This design was run with a modified .lib file in place of the original IHP SG13G2 PDK's. Gate delays, capacitances and power were changed (see the excerpt below), so these are not the results of the original IHP SG13G2. The PDK's .lef, .gds and wire RC files are unchanged.

==> src/rtl/csr_regfile.sv <==
// csr_regfile: machine-mode CSR register file for a single-hart core.
//
// Ports:
//   clk, rst_n          - rising-edge clock, asynchronous active-low reset
//   csr_addr, csr_wdata - CSR address and operand of the current instruction
//   csr_op              - 00 none, 01 write, 10 set, 11 clear
//   csr_rdata           - combinational pre-write value of the addressed CSR
//   illegal_csr         - combinational: access to an unimplemented CSR or a
//                         write-type access to mhartid
//   trap_valid, trap_cause, trap_pc, trap_val - trap entry request and data
//   mret                - mret retires this cycle
//   instr_retire        - one instruction retires this cycle (minstret)
//   trap_vector, epc    - registered {mtvec[31:2],2'b00} and mepc
//
// Parameter MTVEC_RESET sets the mtvec reset value (low two bits forced to 0).
// Optional macro CSR_COUNTERS_EN adds 64-bit mcycle/minstret counters at
// 0xB00/0xB80 and 0xB02/0xB82; without it those addresses are unimplemented.
`timescale 1ns/1ps
module csr_regfile #(
    parameter logic [31:0] MTVEC_RESET = 32'h0000_0000
) (
    input  logic        clk,
    input  logic        rst_n,
    input  logic [11:0] csr_addr,
    input  logic [31:0] csr_wdata,
    input  logic [1:0]  csr_op,
    output logic [31:0] csr_rdata,
    output logic        illegal_csr,
    input  logic        trap_valid,
    input  logic [31:0] trap_cause,
    input  logic [31:0] trap_pc,
    input  logic [31:0] trap_val,
    input  logic        mret,
    input  logic        instr_retire,
    output logic [31:0] trap_vector,
    output logic [31:0] epc
);

    localparam logic [11:0] A_MSTATUS  = 12'h300;
    localparam logic [11:0] A_MIE      = 12'h304;
    localparam logic [11:0] A_MTVEC    = 12'h305;
    localparam logic [11:0] A_MSCRATCH = 12'h340;
    localparam logic [11:0] A_MEPC     = 12'h341;
    localparam logic [11:0] A_MCAUSE   = 12'h342;
    localparam logic [11:0] A_MTVAL    = 12'h343;
    localparam logic [11:0] A_MHARTID  = 12'hF14;
`ifdef CSR_COUNTERS_EN
    localparam logic [11:0] A_MCYCLE    = 12'hB00;
    localparam logic [11:0] A_MCYCLEH   = 12'hB80;
    localparam logic [11:0] A_MINSTRET  = 12'hB02;
    localparam logic [11:0] A_MINSTRETH = 12'hB82;
`endif

    // Architectural state; mtvec and mepc keep only their aligned upper bits.
    logic        r_mstatus_mie;
    logic        r_mstatus_mpie;
    logic [31:0] r_mie;
    logic [31:2] r_mtvec;
    logic [31:0] r_mscratch;
    logic [31:2] r_mepc;
    logic [31:0] r_mcause;
    logic [31:0] r_mtval;
`ifdef CSR_COUNTERS_EN
    logic [63:0] r_mcycle;
    logic [63:0] r_minstret;
`endif

    logic [31:0] w_rdata;
    logic        w_impl;
    logic        w_illegal;
    logic [31:0] w_new;
    logic        w_wr;

    // Read mux: decodes csr_addr into the current value and an implemented flag.
    always_comb begin
        w_rdata = 32'h0000_0000;
        w_impl  = 1'b1;
        case (csr_addr)
            A_MSTATUS:   w_rdata = {19'h0_0000, 2'b11, 3'b000, r_mstatus_mpie,
                                    3'b000, r_mstatus_mie, 3'b000};
            A_MIE:       w_rdata = r_mie;
            A_MTVEC:     w_rdata = {r_mtvec, 2'b00};
            A_MSCRATCH:  w_rdata = r_mscratch;
            A_MEPC:      w_rdata = {r_mepc, 2'b00};
            A_MCAUSE:    w_rdata = r_mcause;
            A_MTVAL:     w_rdata = r_mtval;
            A_MHARTID:   w_rdata = 32'h0000_0000;
`ifdef CSR_COUNTERS_EN
            A_MCYCLE:    w_rdata = r_mcycle[31:0];
            A_MCYCLEH:   w_rdata = r_mcycle[63:32];
            A_MINSTRET:  w_rdata = r_minstret[31:0];
            A_MINSTRETH: w_rdata = r_minstret[63:32];
`endif
            default: begin
                w_rdata = 32'h0000_0000;
                w_impl  = 1'b0;
            end
        endcase
    end

    // Read-modify-write value computed from the pre-write read data.
    always_comb begin
        w_new = w_rdata;
        case (csr_op)
            2'b01:   w_new = csr_wdata;
            2'b10:   w_new = w_rdata | csr_wdata;
            2'b11:   w_new = w_rdata & ~csr_wdata;
            default: w_new = w_rdata;
        endcase
    end

    // A CSR write only commits when legal and not pre-empted by trap or mret.
    assign w_illegal   = (csr_op != 2'b00) && (!w_impl || (csr_addr == A_MHARTID));
    assign w_wr        = (csr_op != 2'b00) && !w_illegal && !trap_valid && !mret;
    assign csr_rdata   = w_rdata;
    assign illegal_csr = w_illegal;
    assign trap_vector = {r_mtvec, 2'b00};
    assign epc         = {r_mepc, 2'b00};

    // Core CSR state: trap entry beats mret, which beats a software write.
    always_ff @(posedge clk or negedge rst_n) begin
        if (!rst_n) begin
            r_mstatus_mie  <= 1'b0;
            r_mstatus_mpie <= 1'b0;
            r_mie          <= 32'h0000_0000;
            r_mtvec        <= MTVEC_RESET[31:2];
            r_mscratch     <= 32'h0000_0000;
            r_mepc         <= 30'h0000_0000;
            r_mcause       <= 32'h0000_0000;
            r_mtval        <= 32'h0000_0000;
        end else if (trap_valid) begin
            r_mepc         <= trap_pc[31:2];
            r_mcause       <= trap_cause;
            r_mtval        <= trap_val;
            r_mstatus_mpie <= r_mstatus_mie;
            r_mstatus_mie  <= 1'b0;
        end else if (mret) begin
            r_mstatus_mie  <= r_mstatus_mpie;
            r_mstatus_mpie <= 1'b1;
        end else if (w_wr) begin
            case (csr_addr)
                A_MSTATUS: begin
                    r_mstatus_mie  <= w_new[3];
                    r_mstatus_mpie <= w_new[7];
                end
                A_MIE:      r_mie      <= w_new;
                A_MTVEC:    r_mtvec    <= w_new[31:2];
                A_MSCRATCH: r_mscratch <= w_new;
                A_MEPC:     r_mepc     <= w_new[31:2];
                A_MCAUSE:   r_mcause   <= w_new;
                A_MTVAL:    r_mtval    <= w_new;
                default:    r_mscratch <= r_mscratch;
            endcase
        end
    end

`ifdef CSR_COUNTERS_EN
    // Counters: a write to either half replaces that cycle's increment.
    always_ff @(posedge clk or negedge rst_n) begin
        if (!rst_n) begin
            r_mcycle   <= 64'h0;
            r_minstret <= 64'h0;
        end else begin
            if (w_wr && (csr_addr == A_MCYCLE))
                r_mcycle <= {r_mcycle[63:32], w_new};
            else if (w_wr && (csr_addr == A_MCYCLEH))
                r_mcycle <= {w_new, r_mcycle[31:0]};
            else
                r_mcycle <= r_mcycle + 64'd1;

            if (w_wr && (csr_addr == A_MINSTRET))
                r_minstret <= {r_minstret[63:32], w_new};
            else if (w_wr && (csr_addr == A_MINSTRETH))
                r_minstret <= {w_new, r_minstret[31:0]};
            else if (instr_retire)
                r_minstret <= r_minstret + 64'd1;
            else
                r_minstret <= r_minstret;
        end
    end
`else
    // Retire strobe has no consumer when counters are not built.
    logic w_unused_retire;
    assign w_unused_retire = instr_retire;
`endif

endmodule

==> config.mk <==
export PLATFORM = ihp-sg13g2
export DESIGN_NAME = csr_regfile
export DESIGN_NICKNAME = d
export VERILOG_FILES = /design/src/rtl/csr_regfile.sv
export SDC_FILE = /design/constraint.sdc
export NUM_CORES = 1
export LEC_CHECK = 0
export ABC_AREA = 1
export BUFFER_PORTS_ARGS = -buffer_cell sg13g2_buf_2
export CORE_MARGIN = 24
export CORE_UTILIZATION = 50
export DETAILED_ROUTE_END_ITERATION = 10
export LIB_FILES = /design/modified/sg13g2_stdcell_typ_1p20V_25C.lib
export MAX_ROUTING_LAYER = Metal4
export PLACE_DENSITY = 0.77
export SETUP_SLACK_MARGIN = 0.5
export SYNTH_ARGS = -nofsm -noshare
export SYNTH_HDL_FRONTEND = slang
export SYNTH_SLANG_ARGS = --single-unit
==> constraint.sdc <==
create_clock -name clk -period 2.99 [get_ports clk]
set_input_delay 0.598 -clock clk [delete_from_list [all_inputs] [get_ports clk]]
set_output_delay 0.598 -clock clk [all_outputs]
set_load 0.005 [all_outputs]
==> ihp-sg13g2_excerpts/config.mk <==
# Excerpt of ihp-sg13g2/config.mk
# The design's config.mk overrides what is set with ?=.
export DONT_USE_CELLS += \
sg13g2_lgcp_1 \
sg13g2_sighold \
sg13g2_slgcp_1 \
sg13g2_dfrbp_2
export IO_PLACER_V ?= Metal2
export IO_PLACER_H ?= Metal3
export MIN_ROUTING_LAYER    ?= Metal2
export MAX_ROUTING_LAYER    ?= Metal5
==> ihp-sg13g2_excerpts/tech.lef <==
# Excerpt of ihp-sg13g2/lef/sg13g2_tech.lef
LAYER Metal1
  TYPE ROUTING ;
  DIRECTION HORIZONTAL ;
  PITCH 0.42 ;
  WIDTH 0.16 ;
END Metal1
LAYER Metal2
  TYPE ROUTING ;
  DIRECTION VERTICAL ;
  PITCH 0.48 ;
  WIDTH 0.20 ;
END Metal2
LAYER Metal3
  TYPE ROUTING ;
  DIRECTION HORIZONTAL ;
  PITCH 0.42 ;
  WIDTH 0.20 ;
END Metal3
LAYER Metal4
  TYPE ROUTING ;
  DIRECTION VERTICAL ;
  PITCH 0.48 ;
  WIDTH 0.20 ;
END Metal4
LAYER Metal5
  TYPE ROUTING ;
  DIRECTION HORIZONTAL ;
  PITCH 0.42 ;
  WIDTH 0.20 ;
END Metal5
# Excerpt of ihp-sg13g2/lef/sg13g2_stdcell.lef
SITE CoreSite
  CLASS CORE ;
  SIZE 0.48 BY 3.78 ;
END CoreSite
==> ihp-sg13g2_excerpts/setRC.tcl <==
# Excerpt of ihp-sg13g2/setRC.tcl
# Resistance in kohm and capacitance in pF, per um of wire. Final timing uses extracted values instead.
set_layer_rc -layer Metal2 -resistance 2.53519E-03 -capacitance 1.69121E-04
set_layer_rc -layer Metal3 -resistance 1.54329E-03 -capacitance 1.82832E-04
set_layer_rc -layer Metal4 -resistance 6.31424E-04 -capacitance 1.66454E-04
set_layer_rc -layer Metal5 -resistance 6.84051E-04 -capacitance 8.57431E-05
set_wire_rc -signal -resistance 2.07259E-03 -capacitance 1.73072E-04
set_wire_rc -clock -resistance 2.48603E-03 -capacitance 1.44812E-04
==> ihp-sg13g2_excerpts/modified/cells.lib <==
/* Modified .lib (not the original IHP SG13G2 values) */
/* Excerpt of the modified library that the flow read. Cells: for some kinds of gate, the type with
   the most total area after synthesis of run 1. Some cells of the worst setup path after synthesis
   of run 1 are included. Some of that path's arcs have their delay table, with only the index
   points near the path's slews and loads. Further tables are examples, with their first few index
   points only. Everything else is left out. */
/* /design/modified/sg13g2_stdcell_typ_1p20V_25C.lib (modified) */
library (sg13g2_stdcell_typ_1p20V_25C) {
  delay_model : table_lookup;
  capacitive_load_unit (1,pf);
  leakage_power_unit : "1pW";
  time_unit : "1ns";
  voltage_unit : "1V";
  input_threshold_pct_fall : 50;
  input_threshold_pct_rise : 50;
  nom_voltage : 1.2;
  output_threshold_pct_fall : 50;
  output_threshold_pct_rise : 50;
  slew_lower_threshold_pct_fall : 20;
  slew_lower_threshold_pct_rise : 20;
  slew_upper_threshold_pct_fall : 80;
  slew_upper_threshold_pct_rise : 80;
  power_lut_template (POWER_7x7ds1) {
    variable_1 : input_transition_time;
    variable_2 : total_output_net_capacitance;
  }
  lu_table_template (TIMING_DELAY_7x7ds1) {
    variable_1 : input_net_transition;
    variable_2 : total_output_net_capacitance;
  }
  power_lut_template (passive_POWER_7x1ds1) {
    variable_1 : input_transition_time;
  }
  cell (sg13g2_a21oi_1) {
    area : 9.072;
    cell_leakage_power : 73.2653;
    pin (Y) {
      direction : "output";
      function : "!((A1*A2)+B1)";
      timing () {
        related_pin : "A2";
        timing_sense : negative_unate;
        timing_type : combinational;
        cell_fall (TIMING_DELAY_7x7ds1) {
          index_1 ("0.0966, 0.174");
          index_2 ("0.001, 0.0234");
          values ( \
            "0.0413394, 0.100082", \
            "0.0521299, 0.118516" \
          );
        }
      }
      internal_power () {
        related_pin : "B1";
        rise_power (POWER_7x7ds1) {
          index_1 ("0.0186, 0.0966, 0.174");
          index_2 ("0.001, 0.0234");
          values ( \
            "0.00143311, 0.00171904", \
            "0.00139512, 0.00156001", \
            "0.00149353, 0.00151109" \
          );
        }
      }
    }
    pin (A1) {
      direction : "input";
      capacitance : 0.00322489;
    }
    pin (A2) {
      direction : "input";
      capacitance : 0.00326295;
    }
    pin (B1) {
      direction : "input";
      capacitance : 0.00307977;
    }
  }
  cell (sg13g2_and2_1) {
    area : 9.072;
    cell_leakage_power : 53.6679;
    pin (X) {
      direction : "output";
      function : "(A*B)";
      timing () {
        related_pin : "A";
        timing_sense : positive_unate;
        timing_type : combinational;
        cell_rise (TIMING_DELAY_7x7ds1) {
          index_1 ("0.0186, 0.0966");
          index_2 ("0.001, 0.0234");
          values ( \
            "0.0377896, 0.0769967", \
            "0.0561377, 0.0958996" \
          );
        }
      }
    }
    pin (A) {
      direction : "input";
      capacitance : 0.00325448;
    }
    pin (B) {
      direction : "input";
      capacitance : 0.00324623;
    }
  }
  cell (sg13g2_buf_1) {
    area : 7.2576;
    pin (X) {
      direction : "output";
      function : "A";
      timing () {
        related_pin : "A";
        timing_sense : positive_unate;
        timing_type : combinational;
        cell_rise (TIMING_DELAY_7x7ds1) {
          index_1 ("0.0966, 0.174");
          index_2 ("0.001, 0.0234, 0.039");
          values ( \
            "0.0746769, 0.134305, 0.173588", \
            "0.0934092, 0.153701, 0.192909" \
          );
        }
      }
    }
    pin (A) {
      direction : "input";
      capacitance : 0.00307821;
    }
  }
  cell (sg13g2_buf_4) {
    area : 14.5152;
    cell_leakage_power : 246.268;
    pin (X) {
      direction : "output";
      function : "A";
      timing () {
        related_pin : "A";
        timing_sense : positive_unate;
        timing_type : combinational;
        cell_fall (TIMING_DELAY_7x7ds1) {
          index_1 ("0.0186, 0.0966");
          index_2 ("0.001, 0.0936, 0.156");
          values ( \
            "0.0562001, 0.113981, 0.145853", \
            "0.0898606, 0.14855, 0.180563" \
          );
        }
      }
    }
    pin (A) {
      direction : "input";
      capacitance : 0.00503492;
    }
  }
  cell (sg13g2_dfrbpq_1) {
    area : 48.9888;
    cell_leakage_power : 377.782;
    pin (Q) {
      direction : "output";
      function : "IQ";
      timing () {
        related_pin : "CLK";
        timing_sense : non_unate;
        timing_type : rising_edge;
        cell_rise (TIMING_DELAY_7x7ds1) {
          index_1 ("0.0186, 0.0966, 0.174");
          index_2 ("0.001, 0.0234");
          values ( \
            "0.139118, 0.197185", \
            "0.172556, 0.231135", \
            "0.195401, 0.253873" \
          );
        }
      }
    }
    pin (CLK) {
      direction : "input";
      capacitance : 0.0026312;
      internal_power () {
        rise_power (passive_POWER_7x1ds1) {
          index_1 ("0.0186, 0.0966, 0.174");
          values ( \
            "0.00994212, 0.00959445, 0.00961821" \
          );
        }
      }
    }
    pin (D) {
      direction : "input";
      capacitance : 0.00134864;
    }
    pin (RESET_B) {
      direction : "input";
      capacitance : 0.00483233;
    }
    ff (IQ,IQN) {
      clear : "RESET_B'";
      clocked_on : "CLK";
      next_state : "D";
    }
  }
  cell (sg13g2_inv_1) {
    area : 5.4432;
    cell_leakage_power : 30.8716;
    pin (Y) {
      direction : "output";
      function : "!(A)";
      timing () {
        related_pin : "A";
        timing_sense : negative_unate;
        timing_type : combinational;
        cell_fall (TIMING_DELAY_7x7ds1) {
          index_1 ("0.0186, 0.0966, 0.174");
          index_2 ("0.001, 0.0234");
          values ( \
            "0.0143163, 0.0519467", \
            "0.0285726, 0.084852", \
            "0.0362929, 0.109364" \
          );
        }
      }
    }
    pin (A) {
      direction : "input";
      capacitance : 0.00352696;
    }
  }
  cell (sg13g2_nand2_1) {
    area : 7.2576;
    cell_leakage_power : 64.184;
    pin (Y) {
      direction : "output";
      function : "!(A*B)";
    }
    pin (A) {
      direction : "input";
      capacitance : 0.0034054;
    }
    pin (B) {
      direction : "input";
      capacitance : 0.00351418;
    }
  }
  cell (sg13g2_nand2_2) {
    area : 10.8864;
    pin (Y) {
      direction : "output";
      function : "!(A*B)";
      timing () {
        related_pin : "A";
        timing_sense : negative_unate;
        timing_type : combinational;
        cell_fall (TIMING_DELAY_7x7ds1) {
          index_1 ("0.0186, 0.0966");
          index_2 ("0.001, 0.0468, 0.078");
          values ( \
            "0.0238727, 0.110499, 0.167687", \
            "0.0418512, 0.146101, 0.203984" \
          );
        }
      }
    }
    pin (A) {
      direction : "input";
      capacitance : 0.00659811;
    }
    pin (B) {
      direction : "input";
      capacitance : 0.00674149;
    }
  }
  cell (sg13g2_nand3_1) {
    area : 9.072;
    pin (Y) {
      direction : "output";
      function : "!(A*B*C)";
      timing () {
        related_pin : "A";
        timing_sense : negative_unate;
        timing_type : combinational;
        cell_rise (TIMING_DELAY_7x7ds1) {
          index_1 ("0.0186, 0.0966");
          index_2 ("0.001, 0.0234");
          values ( \
            "0.022032, 0.076873", \
            "0.042393, 0.113836" \
          );
        }
      }
    }
    pin (A) {
      direction : "input";
      capacitance : 0.00339813;
    }
    pin (B) {
      direction : "input";
      capacitance : 0.0035512;
    }
    pin (C) {
      direction : "input";
      capacitance : 0.00351542;
    }
  }
  cell (sg13g2_nor2_1) {
    area : 7.2576;
    cell_leakage_power : 53.9003;
    pin (Y) {
      direction : "output";
      function : "!(A+B)";
      internal_power () {
        related_pin : "B";
        rise_power (POWER_7x7ds1) {
          index_1 ("0.0186, 0.0966, 0.174");
          index_2 ("0.001, 0.0234, 0.039");
          values ( \
            "0.00118087, 0.00140174, 0.00140306", \
            "0.00113677, 0.00126783, 0.00128661", \
            "0.00121823, 0.00125614, 0.0012662" \
          );
        }
      }
    }
    pin (A) {
      direction : "input";
      capacitance : 0.00370963;
    }
    pin (B) {
      direction : "input";
      capacitance : 0.00356125;
    }
  }
  cell (sg13g2_nor2_2) {
    area : 10.8864;
    pin (Y) {
      direction : "output";
      function : "!(A+B)";
      timing () {
        related_pin : "B";
        timing_sense : negative_unate;
        timing_type : combinational;
        cell_rise (TIMING_DELAY_7x7ds1) {
          index_1 ("0.0186, 0.0966");
          index_2 ("0.001, 0.0234");
          values ( \
            "0.0189471, 0.0605835", \
            "0.0314668, 0.0812776" \
          );
        }
      }
    }
    pin (A) {
      direction : "input";
      capacitance : 0.00708005;
    }
    pin (B) {
      direction : "input";
      capacitance : 0.00683727;
    }
  }
  cell (sg13g2_o21ai_1) {
    area : 9.072;
    cell_leakage_power : 58.2544;
    pin (Y) {
      direction : "output";
      function : "!((A1+A2)*B1)";
      timing () {
        related_pin : "A1";
        timing_sense : negative_unate;
        timing_type : combinational;
        cell_rise (TIMING_DELAY_7x7ds1) {
          index_1 ("0.0186, 0.0966, 0.174");
          index_2 ("0.001, 0.0234");
          values ( \
            "0.0494627, 0.165484", \
            "0.0705577, 0.189464", \
            "0.0842742, 0.209986" \
          );
        }
      }
    }
    pin (A1) {
      direction : "input";
      capacitance : 0.00310183;
    }
    pin (A2) {
      direction : "input";
      capacitance : 0.00307335;
    }
    pin (B1) {
      direction : "input";
      capacitance : 0.00295286;
    }
  }
  cell (sg13g2_tielo) {
    area : 7.2576;
    cell_leakage_power : 28.3455;
    pin (L_LO) {
      direction : "output";
      function : "0";
    }
  }
  cell (sg13g2_xnor2_1) {
    area : 14.5152;
    cell_leakage_power : 134.389;
    pin (Y) {
      direction : "output";
      function : "!(A^B)";
      timing () {
        related_pin : "A";
        timing_sense : non_unate;
        timing_type : combinational;
        cell_rise (TIMING_DELAY_7x7ds1) {
          index_1 ("0.0186, 0.0966");
          index_2 ("0.001, 0.0234, 0.039");
          values ( \
            "0.0271981, 0.0932075, 0.138174", \
            "0.0409689, 0.109291, 0.15444" \
          );
        }
      }
    }
    pin (A) {
      direction : "input";
      capacitance : 0.0053407;
    }
    pin (B) {
      direction : "input";
      capacitance : 0.00483389;
    }
  }
}
(results with the modified .lib)
## The excerpt's cells in the synthesized netlist of run 1

Cells by type:

| library cell | number | total area (sq um) |
|---|---|---|
| dfrbpq_1 | 190 | 9307.9 |
| a21oi_1 | 271 | 2458.5 |
| nor2_1 | 197 | 1429.7 |
| inv_1 | 249 | 1355.4 |
| nand2_1 | 80 | 580.6 |
| buf_4 | 29 | 420.9 |
| and2_1 | 37 | 335.7 |
| o21ai_1 | 29 | 263.1 |
| buf_1 | 36 | 261.3 |
| nor2_2 | 13 | 141.5 |
| nand3_1 | 15 | 136.1 |
| nand2_2 | 2 | 21.8 |
| xnor2_1 | 1 | 14.5 |
| tielo | 1 | 7.3 |
| other types (13) | 399 | 4145.5 |
| all cells | 1549 | 20879.7 |

## Cell delays on the worst setup path before layout of run 1

No wires, ideal clock.

- Path type: in2out
- Arrival at the input port: 0.5980 ns

Arcs:

| library cell | arc | edge in and out | input transition (ns) | output load (pF) | arc delay (ns) |
|---|---|---|---|---|---|
| nor2_1 | A->Y | fall->rise | 0.0000 | 0.0036 | 0.0313 |
| inv_1 | A->Y | rise->fall | 0.0281 | 0.0067 | 0.0261 |
| nor2_2 | B->Y | fall->rise | 0.0205 | 0.0134 | 0.0424 |
| nand2_2 | A->Y | rise->fall | 0.0453 | 0.0186 | 0.0655 |
| buf_4 | A->X | fall->fall | 0.0601 | 0.0417 | 0.0997 |
| nor3_2 | C->Y | fall->rise | 0.0423 | 0.0235 | 0.0953 |
| buf_1 | A->X | rise->rise | 0.1117 | 0.0331 | 0.1626 |
| a21oi_1 | A2->Y | rise->fall | 0.1289 | 0.0034 | 0.0524 |
| nand3_1 | A->Y | fall->rise | 0.0300 | 0.0050 | 0.0352 |

- Arrival time: 1.2085 ns
- Required time: 2.3920 ns
- Slack: 1.1835 ns

(results with the modified .lib)
==> metrics.md, run 1 <==
| Metric | Value |
|---|---|
| Startpoint types | input port |
| Hold Vio Cnt, Final | 0 |
| GP Congestion | approximately 0.71 |
| PortBufs | 236 |
| Drt total wl | 57.4 mm |
| Worst EP required | 2.39 ns |
| Setup Fix Bufs, Post-CTS | 0 |
| DRC errors left | 0 |
| Overflow after GRT | 0 |
| Clock buffer depth | 3 |
| Crit path to | csr_rdata[2] |
| Clock Tree Root | buf_8 |
| Placement Cell Area | 23000 um2 |
| Crit path DAT | 1.80 ns |
| Worst Tran Pin Value | 0.525 ns |
| WHS | 0.237 ns |
| Critical path peak fanout | 8 |
| Syn avg cell area | 13.5 um2 |
| Area Overhead vs Synth | 17.6% |
| Total clock sinks | 190 |
| Critical path launch point | csr_addr[6] |
| Final setup violation count | 0 |
| Highest Clock Rate | 416 MHz |
| Pwr Density | 239 nW/um2 |
| Seq/Total Area, Yosys | 44.6% |
| RSZ-0062 raised after global routing | no |
| # Taps | 0 |
| Setup CP Type | in2out |
| Slew margin rel. | approximately four fifths |
| Finished Cell Area | approximately 25000 um2 |
| First DRT Iteration DRCs | 863 |
| Worst r2r src | r_mepc[27]$_DFFE_PN0P_ |
| R2R Setup Slk | 2.18 ns |
| Failing checks | max-fanout violations |
| Wire per inst | 30.2 um |
| FF+latch count, synth | 190 |
| Pins over their slew limit | 0 |
| Die area | between 60000 and 70000 um2 |
| Die width | approximately 250 um |
| Synth area leaders | dfrbpq_1 (45%), a21oi_1 (12%), nor2_1 (6.8%) |
| Share of layout cells above drive strength 1 | 17.1% |
| Placed instance count | between 1.5k and 2k |
| Clk slew on worst S/H paths | 0.03 ns |
| Ys flop type | dfrbpq_1 |
| Leakage power total | 0.635 uW |
| CTS buffer count | between 40 and 50 |
| Skew final | 0.00989 ns |
| Peak VDD IR | 10.3 mV |
| Non-Filler Instances | 1902 |
| Worst R2R Path Depth | 9 |
| Largest net degree at the start of global routing | 17 |
| Pre-Repair DR Iteration Count | 7 |
| Diode count | 0 |
| Starting Density | 51.1% |
| DIE HEIGHT | 252 um |
| Mapped cell area | 20900 um2 |
| Max H-tree Level | 5 |
| Vias in the first global route | 11.8k |
| Total number of vias | 11.8k |
| Power Total | 5870 uW |
| Syn Inst Count | 1549 |
| Top cells by count, synth | a21oi_1 (271), inv_1 (249), nor2_1 (197), dfrbpq_1 (190), nor2b_1 (149) |
| HP Class | reg2reg |
| Clock latency on the worst-skew pair | 0.38 ns |
| Max-Cap Viols | 0 |
| NumNets Final | 2049 |
| CP endpoint kind | output pin |
| Vias/cell | 6.19 |
| Crit path time final | ~2.4 ns |
| Max-fanout violation count | 1 |
| Core area | 40900 um2 |
| Global-route wire length before repair | roughly 86 mm |
| Final setup TNS | 0 ns |
| Initial antenna violation count | 0 |
| GR Util All Layers | 16.1% |
| Post-route antenna net violation count | 0 |
| Count leader, synth | a21oi_1 |
| CTS tree | done |
| IO Pins | between 200 and 250 |
| Area share of the largest cell type after synthesis | 44.6% |
| Post-DP HPWL | 46.0 mm |
| Post-synthesis cell type count | 27 |
| Row count | 53 |
| Status | complete, but fails checks |
| Ys Warns | 1 |
| Tcrit/Tclk final | 80.3% |
| Yosys top cell by area | dfrbpq_1 |
| Capture point of the worst reg-to-reg path | r_mepc[27]$_DFFE_PN0P_ |
[cells by family after synthesis]
kind of cell              count (synthesis)  synth area share (%)
and+or+nand+nor                         631                  26.2
xor gates and xnor gates                  1                0.0695
AOI/OAI and AO/OA                       363                  16.4
other                                     1                0.0348
buffers and inverters                   363                  12.8
DFF                                     190                  44.6
[where the power goes]
| part | internal, uW | switching, uW |
|---|---|---|
| Combinational | 140 | 335 |
| Clock | 1250 | 887 |
| Sequential | 3210 | 51.4 |
| Total | 4600 | 1270 |
[per-stage QoR]
stage | worst slack [ns] | util, %
global placement | 0.508 | 56.4
CTS | 0.569 | 60.1
floorplan | 1.18 | -
global route | 0.525 | 60.1
detailed placement | 0.532 | 56.4
finish | 0.589 | 60.1
[timing repair]
action	CTS	global route
gates resized for setup	0	1
endpoints found under the setup margin	0	3
hold buffers	0	0
[routing by layer]
layer	wire [um]	up-vias	global-route usage, %
Metal5	0	-	-
Metal4	3290	0	0.335
Metal3	26500	494	19.4
Metal2	27600	5407	27.6
Metal1	-	5864	-
[worst max-delay path: stages]
cell	delay, ns
buf_2	0.06
inv_1	0.03
nand3_1	0.43
nor3_2	0.21
buf_1	0.21
nand2_1	0.07
nand4_1	0.10
buf_2	0.10
[cell usage in the layout, fill, tap and decap left out, types with 4 or more instances in the layout]
cell type / count
and2_1: 37
nand2_1: 80
nor2_1: 197
buf_2: 246
inv_1: 249
buf_8: 33
tielo: 4
nor2b_1: 149
dfrbpq_1: 190
a22oi_1: 59
nor4_1: 75
nor3_2: 7
buf_16: 16
nor3_1: 46
nor2_2: 13
o21ai_1: 29
a21oi_1: 271
nor2b_2: 6
buf_1: 168
nand3_1: 15
[registers in the layout, summed over array words and instances (netlist names)]
register and flops:
r_mcause 32, r_mstatus_mie 1, r_mscratch 32, r_mie 32, r_mtval 32, r_mstatus_mpie 1
r_mepc 30, r_mtvec 30
[how the worst min path moves through the flow]
stage | depth (start not counted) | to | slack (ns) | from
3_5_place_dp | 2 | r_mscratch[12]$_DFFE_PN0P_ | 0.23 | r_mscratch[12]$_DFFE_PN0P_
2_1_floorplan | 2 | r_mie[11]$_DFFE_PN0P_ | 0.22 | r_mie[11]$_DFFE_PN0P_
5_1_grt | 2 | r_mie[4]$_DFFE_PN0P_ | 0.24 | r_mie[4]$_DFFE_PN0P_
3_3_place_gp | 2 | r_mie[22]$_DFFE_PN0P_ | 0.23 | r_mie[22]$_DFFE_PN0P_
6_report | 2 | r_mscratch[11]$_DFFE_PN0P_ | 0.24 | r_mscratch[11]$_DFFE_PN0P_
4_1_cts | 2 | r_mscratch[12]$_DFFE_PN0P_ | 0.24 | r_mscratch[12]$_DFFE_PN0P_
[area by class of cell]
type / instances / area, um2
Fill cell: 2249 / 16300
Tie cell: 4 / 29.0
Inverter: 250 / 1360
Multi-Input combinational cell: 995 / 8900
Timing Repair Buffer: 412 / 3440
Sequential cell: 190 / 9310
Clock buffer: 51 / 1520
(Power assumes the default switching activity.)
==> inputs of run 2 (changes only) <==
ABC_AREA = 0   (was 1)
PLACE_DENSITY = 0.8   (was 0.77)
clock period = 2.19 ns   (was 2.99 ns; I/O delays follow)
(results with the modified .lib)
==> metrics.md, run 2 <==
| Metric | Value |
|---|---|
| Initial antenna violation count | 0 (unchanged) |
| GR Util All Layers | 15.8% (-0.24 points) |
| Max-fanout violation count | 1 (unchanged) |
| Status | complete, but fails checks |
| Total clock sinks | 190 (unchanged) |
| Crit path time final | about 1.8 ns |
| Worst EP required | 2.45 ns (+0.06 ns) |
| Clock Tree Root | buf_8 |
| GP Congestion | 0.701 (-0.85%) |
| Worst R2R Path Depth | 15 (+6) |
| Vias/cell | 6.81 (+10%) |
| Global-route wire length before repair | 80.5 mm (-6.2%) |
| Max-Cap Viols | 0 (unchanged) |
| WL Metal3 | 24.4 mm (-7.9%) |
| Wire per inst | 34.2 um (+13%) |
| Share of layout cells above drive strength 1 | 23.8% (+6.7 points) |
| PortBufs | 236 (unchanged) |
| CP endpoint kind | register |
| Post-synthesis cell type count | 35 (+30%) |
| Final setup violation count | 0 (unchanged) |
| Yosys top cell by area | dfrbpq_1 |
| Largest net degree at the start of global routing | 17 (unchanged) |
| Highest Clock Rate | 559 MHz |
| # Taps | 0 (unchanged) |
| CTS buffer count | 49 (unchanged) |
| Vias in the first global route | 10.6k (-10%) |
| FF+latch count, synth | 190 (unchanged) |
| Syn Inst Count | 1194 (-23%) |
| DIE HEIGHT | 247 um (-2.0%) |
| Drt total wl | 55.8 mm (-2.7%) |
| NumNets Final | 1779 (-13%) |
| Clk slew on worst S/H paths | 0.03 ns (about the same) |
| HP Class | in2reg |
| Worst Hold Path Cells | 3 (+1) |
| Clock latency on the worst-skew pair | 0.38 ns (about the same) |
| Starting Density | 50.7% (-0.36 points) |
| Mapped cell area | 19900 um2 (-4.9%) |
| Peak VDD IR | 12.9 mV (+26%) |
| DR WL Metal4 | 4.25 mm (+29%) |
| Synth area leaders | dfrbpq_1 (47%), o21ai_1 (10%), a22oi_1 (6.5%) |
| Count leader, synth | o21ai_1 |
| Failing checks | max-fanout violations |
| Die area | 61200 um2 (-3.9%) |
| Ys Warns | 1 (unchanged) |
| Overflow after GRT | 0 (unchanged) |
| Diode count | 0 (unchanged) |
| Post-route antenna net violation count | 0 (unchanged) |
| Total number of vias | 11.1k (-5.5%) |
| Max H-tree Level | 5 (unchanged) |
| Die width | 247 um (-2.0%) |
| IO Pins | 244 (unchanged) |
| Pwr Density | 323 nW/um2 (+35%) |
| CTS tree | done |
| Slew margin rel. | 86.4% (+7.4 points) |
| Area share of the largest cell type after synthesis | 46.9% (+2.3 points) |
| Worst Tran Pin Value | 0.341 ns (-0.184 ns) |
| First DRT Iteration DRCs | 911 (+5.6%) |
| Clock buffer depth | 3 (unchanged) |
| Leakage power total | 0.605 uW (-4.6%) |
| Row count | 52 (-1.9%) |
| Pre-Repair DR Iteration Count | 5 (-2) |
| Metal2 Wirelength | 27.2 mm (-1.5%) |
| Crit path DAT | 2.05 ns (+0.25 ns) |
| Tcrit/Tclk final | 81.7% |
| Post-DP HPWL | 42.7 mm (-7.1%) |
| DRC errors left | 0 (unchanged) |
| Setup CP Type | in2reg |
| WHS | 0.199 ns (-0.0383 ns) |
| Core area | 39200 um2 (-4.2%) |
| Top cells by count, synth | o21ai_1 (225), dfrbpq_1 (190), nand2_1 (143), a22oi_1 (119), nor2b_1 (104) |
| Ys flop type | dfrbpq_1 |
| Critical path peak fanout | 6 (-2) |
| Seq/Total Area, Yosys | 46.9% (+2.3 points) |
| Hold Vio Cnt, Final | 0 (unchanged) |
| Final setup TNS | 0 ns (unchanged) |
| Commonest non-fill, non-tap cells in the layout | buf_2 (258), o21ai_1 (225), buf_1 (214) |
| Most common cell after layout, fill and taps aside | buf_2 |
| Area Overhead vs Synth | 25.4% |
| RSZ-0062 raised after global routing | yes |
| Startpoint types | input port |
| Syn avg cell area | 16.6 um2 (+23%) |
| Skew final | 0.00670 ns (-0.00319 ns) |
| Pins over their slew limit | 0 (unchanged) |
| Cts hold-fix bufs | 0 (unchanged) |
## run 2: cell types whose count changed after synthesis, moves of 63 or more
cell	previous run	this run
o21ai_1	29	225
inv_1	249	8
nand2_1	80	143
nor4_1	75	7
nor2_1	197	48
a21oi_1	271	15
## run 2: layout make-up
class / instances / area (um2)
multi-input cells: 864 / 9180
inverters: 8 / 45.4
tie cells: 4 / 29.0
flip-flops and latches: 190 / 9310
repair buffers: 515 / 4840
fillers: 1905 / 14200
clock buffers: 51 / 1520
## run 2: worst paths after layout
path | startpoint | endpoint | slack, ns
max in group asynchronous | rst_n | r_mie[14]$_DFFE_PN0P_ | 1.27
min in group asynchronous | rst_n | r_mepc[23]$_DFFE_PN0P_ | 0.31
worst min register to register | r_mie[6]$_DFFE_PN0P_ | r_mie[6]$_DFFE_PN0P_ | 0.24
worst max register to register | r_mepc[13]$_DFFE_PN0P_ | r_mie[13]$_DFFE_PN0P_ | 0.74
worst min-delay path | trap_cause[13] | r_mcause[13]$_DFFE_PN0P_ | 0.20
worst max-delay path | csr_addr[4] | r_mcause[11]$_DFFE_PN0P_ | 0.40
## run 2: repair_timing
item	in CTS	in global routing
setup buffers	49	40
pin swaps	13	37
gates resized for setup	66	40
endpoints found under the setup margin	32	51
cloned	0	0
## run 2: power breakdown
group	switching, uW	internal, uW
sequential	73.1	4360
clock	1210	1700
combinational	426	286
## run 2: critical path, cell delays in order
cell and delay (ns):
buf_16 0.05, or3_2 0.20, nor4_2 0.18, buf_8 0.14, nand2_2 0.04, o21ai_1 0.05, buf_1 0.09, buf_1 0.06
buf_1 0.07, buf_1 0.07, buf_1 0.06, buf_1 0.07, buf_1 0.07, buf_1 0.06, buf_1 0.06, buf_1 0.06
buf_2 0.07, o21ai_1 0.05, buf_4 0.09, o21ai_1 0.08
## run 2: per-stage QoR
step	area (um2)	std cells	power (uW)	util, %	setup slack, ns
floorplan	19900	1197	4820	-	0.625
global placement	22100	1492	5100	56.4	0.329
detailed placement	22100	1492	5120	56.4	0.324
CTS	24400	1592	8030	62.2	0.442
global route	24900	1632	8270	63.6	0.359
finish	24900	1632	8050	63.6	0.400
## run 2: layer usage
layer	up-vias	GRT usage, %	share of wire (%)
Metal2	5172	28.3	49
Metal5	-	-	0
Metal1	5292	-	-
Metal3	653	17.9	44
Metal4	0	0.803	7.6
## run 2: logic make-up after synthesis
group                     Yosys count  share of synthesized area, %
muxes                              61                          7.58
DFF                               190                          46.9
AOI/OAI and AO/OA                 377                          18.8
and+or+nand+nor                   398                          17.3
buffers and inverters             139                          7.43
other                               1                        0.0365
xor gates and xnor gates           28                          2.05
==> inputs of run 3 (changes only) <==
PLACE_DENSITY = 0.77   (was 0.8)
clock period = 1.7 ns   (was 2.19 ns; I/O delays follow)
(results with the modified .lib)
==> metrics.md, run 3 (synthesis gave the netlist of run 2 again) <==
| Metric | Value |
|---|---|
| Slew margin rel. | 87.4% (+1.0 points) |
| Peak VDD IR | 19.3 mV (+49%) |
| Wire per inst | 35.0 um (+2.3%) |
| Pre-Repair DR Iteration Count | 5 (unchanged) |
| Pint | 8190 uW (+29%) |
| Tcrit/Tclk final | 98.4% |
| Setup CP Type | in2reg |
| Worst r2r src | r_mscratch[7]$_DFFE_PN0P_ |
| Startpoint types | input port |
| Filler cells | 1817 (-4.6%) |
| CTS buffer count | 49 (unchanged) |
| Hold Vio Cnt, Final | 0 (unchanged) |
| Most common cell after layout, fill and taps aside | buf_2 |
| CP endpoint kind | register |
| Net Sw Frac | 21.4% (+0.28 points) |
| Leakage power total | 0.598 uW (-1.2%) |
| Clock latency on the worst-skew pair | 0.38 ns (about the same) |
| Non-Filler Instances | 1643 (+0.67%) |
| DRC errors left | 0 (unchanged) |
| Logic pwr share | 9.0% (+0.2 points) |
| Place WS | 0.0541 ns (-0.270 ns) |
| Highest Clock Rate | 598 MHz |
| Global-route wire length before repair | 81.4 mm (+1.2%) |
| Pins over their slew limit | 0 (unchanged) |
| First DRT Iteration DRCs | 876 (-3.8%) |
| Critical path peak fanout | 6 (unchanged) |
| Post-DP HPWL | 42.2 mm (-1.3%) |
| Max-Cap Viols | 0 (unchanged) |
| Drt total wl | 57.5 mm (+2.9%) |
| Die area | 61200 um2 (unchanged) |
| Die width | 247 um (unchanged) |
| Worst EP required | 1.97 ns (-0.48 ns) |
| Worst setup margin | 0.0273 ns (-0.373 ns) |
| Clk slew on worst S/H paths | 0.03 ns (about the same) |
| Final setup violation count | 0 (unchanged) |
| Clock buffer depth | 3 (unchanged) |
| Cts hold-fix bufs | 0 (unchanged) |
| Diode count | 0 (unchanged) |
| Clock Power Share | 36.2% (about the same) |
| Placed instance count | 1498 (+0.40%) |
| Sequential Power Share | 54.8% (-0.2 points) |
| Failing checks | max-fanout violations |
| Worst Tran Pin Value | 0.316 ns (-0.0251 ns) |
| RSZ-0062 raised after global routing | yes |
| Fin util | 65.5% (+1.9 points) |
| Register area | 9310 um2 (unchanged) |
| GR Util All Layers | 16.0% (+0.19 points) |
| Pwr Density | 406 nW/um2 (+26%) |
| DIE HEIGHT | 247 um (unchanged) |
| Vias/cell | 6.87 (+0.92%) |
| Net Sw Power | 2230 uW (+31%) |
| Area of the multi-input gates | 9370 um2 (+2.1%) |
| # Taps | 0 (unchanged) |
| Critical path launch point | csr_addr[7] |
| HP Class | in2reg |
| Row count | 52 (unchanged) |
| Vias in the first global route | 10.7k (+1.6%) |
| Skew final | 0.00879 ns (+0.00209 ns) |
| Total number of vias | 11.3k (+1.6%) |
| Area Overhead vs Synth | 29.2% |
| HP Start | trap_pc[13] |
| GP Congestion | 0.710 (+1.3%) |
| Post-route antenna net violation count | 0 (unchanged) |
| PortBufs | 236 (unchanged) |
| Crit path DAT | 1.94 ns (-0.11 ns) |
| Largest net degree at the start of global routing | 17 (unchanged) |
| Commonest non-fill, non-tap cells in the layout | buf_2 (280), o21ai_1 (225), dfrbpq_1 (190) |
| Max-fanout violation count | 1 (unchanged) |
| Share of layout cells above drive strength 1 | 29.3% (+5.5 points) |
| Core area | 39200 um2 (unchanged) |
| Initial antenna violation count | 0 (unchanged) |
| Overflow after GRT | 0 (unchanged) |
| NumNets Final | 1790 (+0.62%) |
| Total clock sinks | 190 (unchanged) |
| IO Pins | 244 (unchanged) |
| CTS tree | done |
| Max H-tree Level | 5 (unchanged) |
| Clock Tree Root | buf_8 |
| Status | complete, but fails checks |
| Crit path time final | 1.67 ns |
| Starting Density | 50.7% (unchanged) |
## run 3: cell types whose count changed in the layout (fill, tap and decap cells not counted), sizes merged
cell  delta
buf     +11
## run 3: path summary, 6_finish.rpt
kind | slack (ns) | end | cells after the start
hold reg to reg | 0.24 | r_mscratch[1]$_DFFE_PN0P_ | 2
hold / removal | 0.1 | r_mepc[13]$_DFFE_PN0P_ | 3
setup / recovery | 0.03 | r_mtval[7]$_DFFE_PN0P_ | 19
setup reg to reg | 0.19 | r_mtval[7]$_DFFE_PN0P_ | 16
max in group asynchronous | 0.98 | r_mscratch[4]$_DFFE_PN0P_ | 4
min in group asynchronous | 0.29 | r_mtvec[18]$_DFFE_PN0P_ | 2
## run 3: per-stage QoR
stage	cell area (um2)	hold slack [ns]	TNS [ns]	power, uW
after global routing	25700	0.0700	-0.0125	10700
after detailed placement	22300	0.237	0	6600
final	25700	0.0983	0	10400
after CTS	24700	0.0732	0	10400
after floorplan	20200	0.225	0	6220
after global placement	22300	0.233	0	6570
## run 3: timing repair
item                       4_1_cts  5_1_grt
setup endpoints to repair      101      177
resized for setup               87       94
pin swaps                       24       45
setup buffers                   49       45
## run 3: critical path, stage by stage
cell	delay, ns
buf_16	0.05
buf_16	0.06
or4_1	0.24
buf_1	0.11
nor4_2	0.12
a22oi_1	0.07
o21ai_1	0.06
buf_1	0.10
buf_1	0.06
buf_1	0.06
buf_1	0.06
buf_1	0.05
buf_1	0.06
buf_2	0.08
buf_2	0.07
buf_1	0.07
buf_2	0.07
a22oi_1	0.11
o21ai_1	0.10
## run 3: power by group through the flow
stage / Combinational (uW) / Sequential (uW) / Clock, uW
after global routing: 1020 / 5720 / 3970
final: 942 / 5710 / 3770
after floorplan: 500 / 5720 / 0
after global placement: 830 / 5740 / 0
after CTS: 894 / 5710 / 3780
after detailed placement: 852 / 5750 / 0
## run 3: routing by layer
layer | GRT usage (%) | routed length [um] | up-vias
Metal5 | - | 0 | -
Metal4 | 0.592 | 4980 | 0
Metal3 | 18.1 | 25000 | 702
Metal1 | - | - | 5314
Metal2 | 28.9 | 27500 | 5279
## run 3: layout make-up
| type | count | share of cell area (%) |
|---|---|---|
| multi-input cells | 864 | 36.5 |
| tie cells | 4 | 0.113 |
| flip-flops and latches | 190 | 36.3 |
| clock buffers | 51 | 5.92 |
| repair buffers | 526 | 21.0 |
| inverters | 8 | 0.177 |
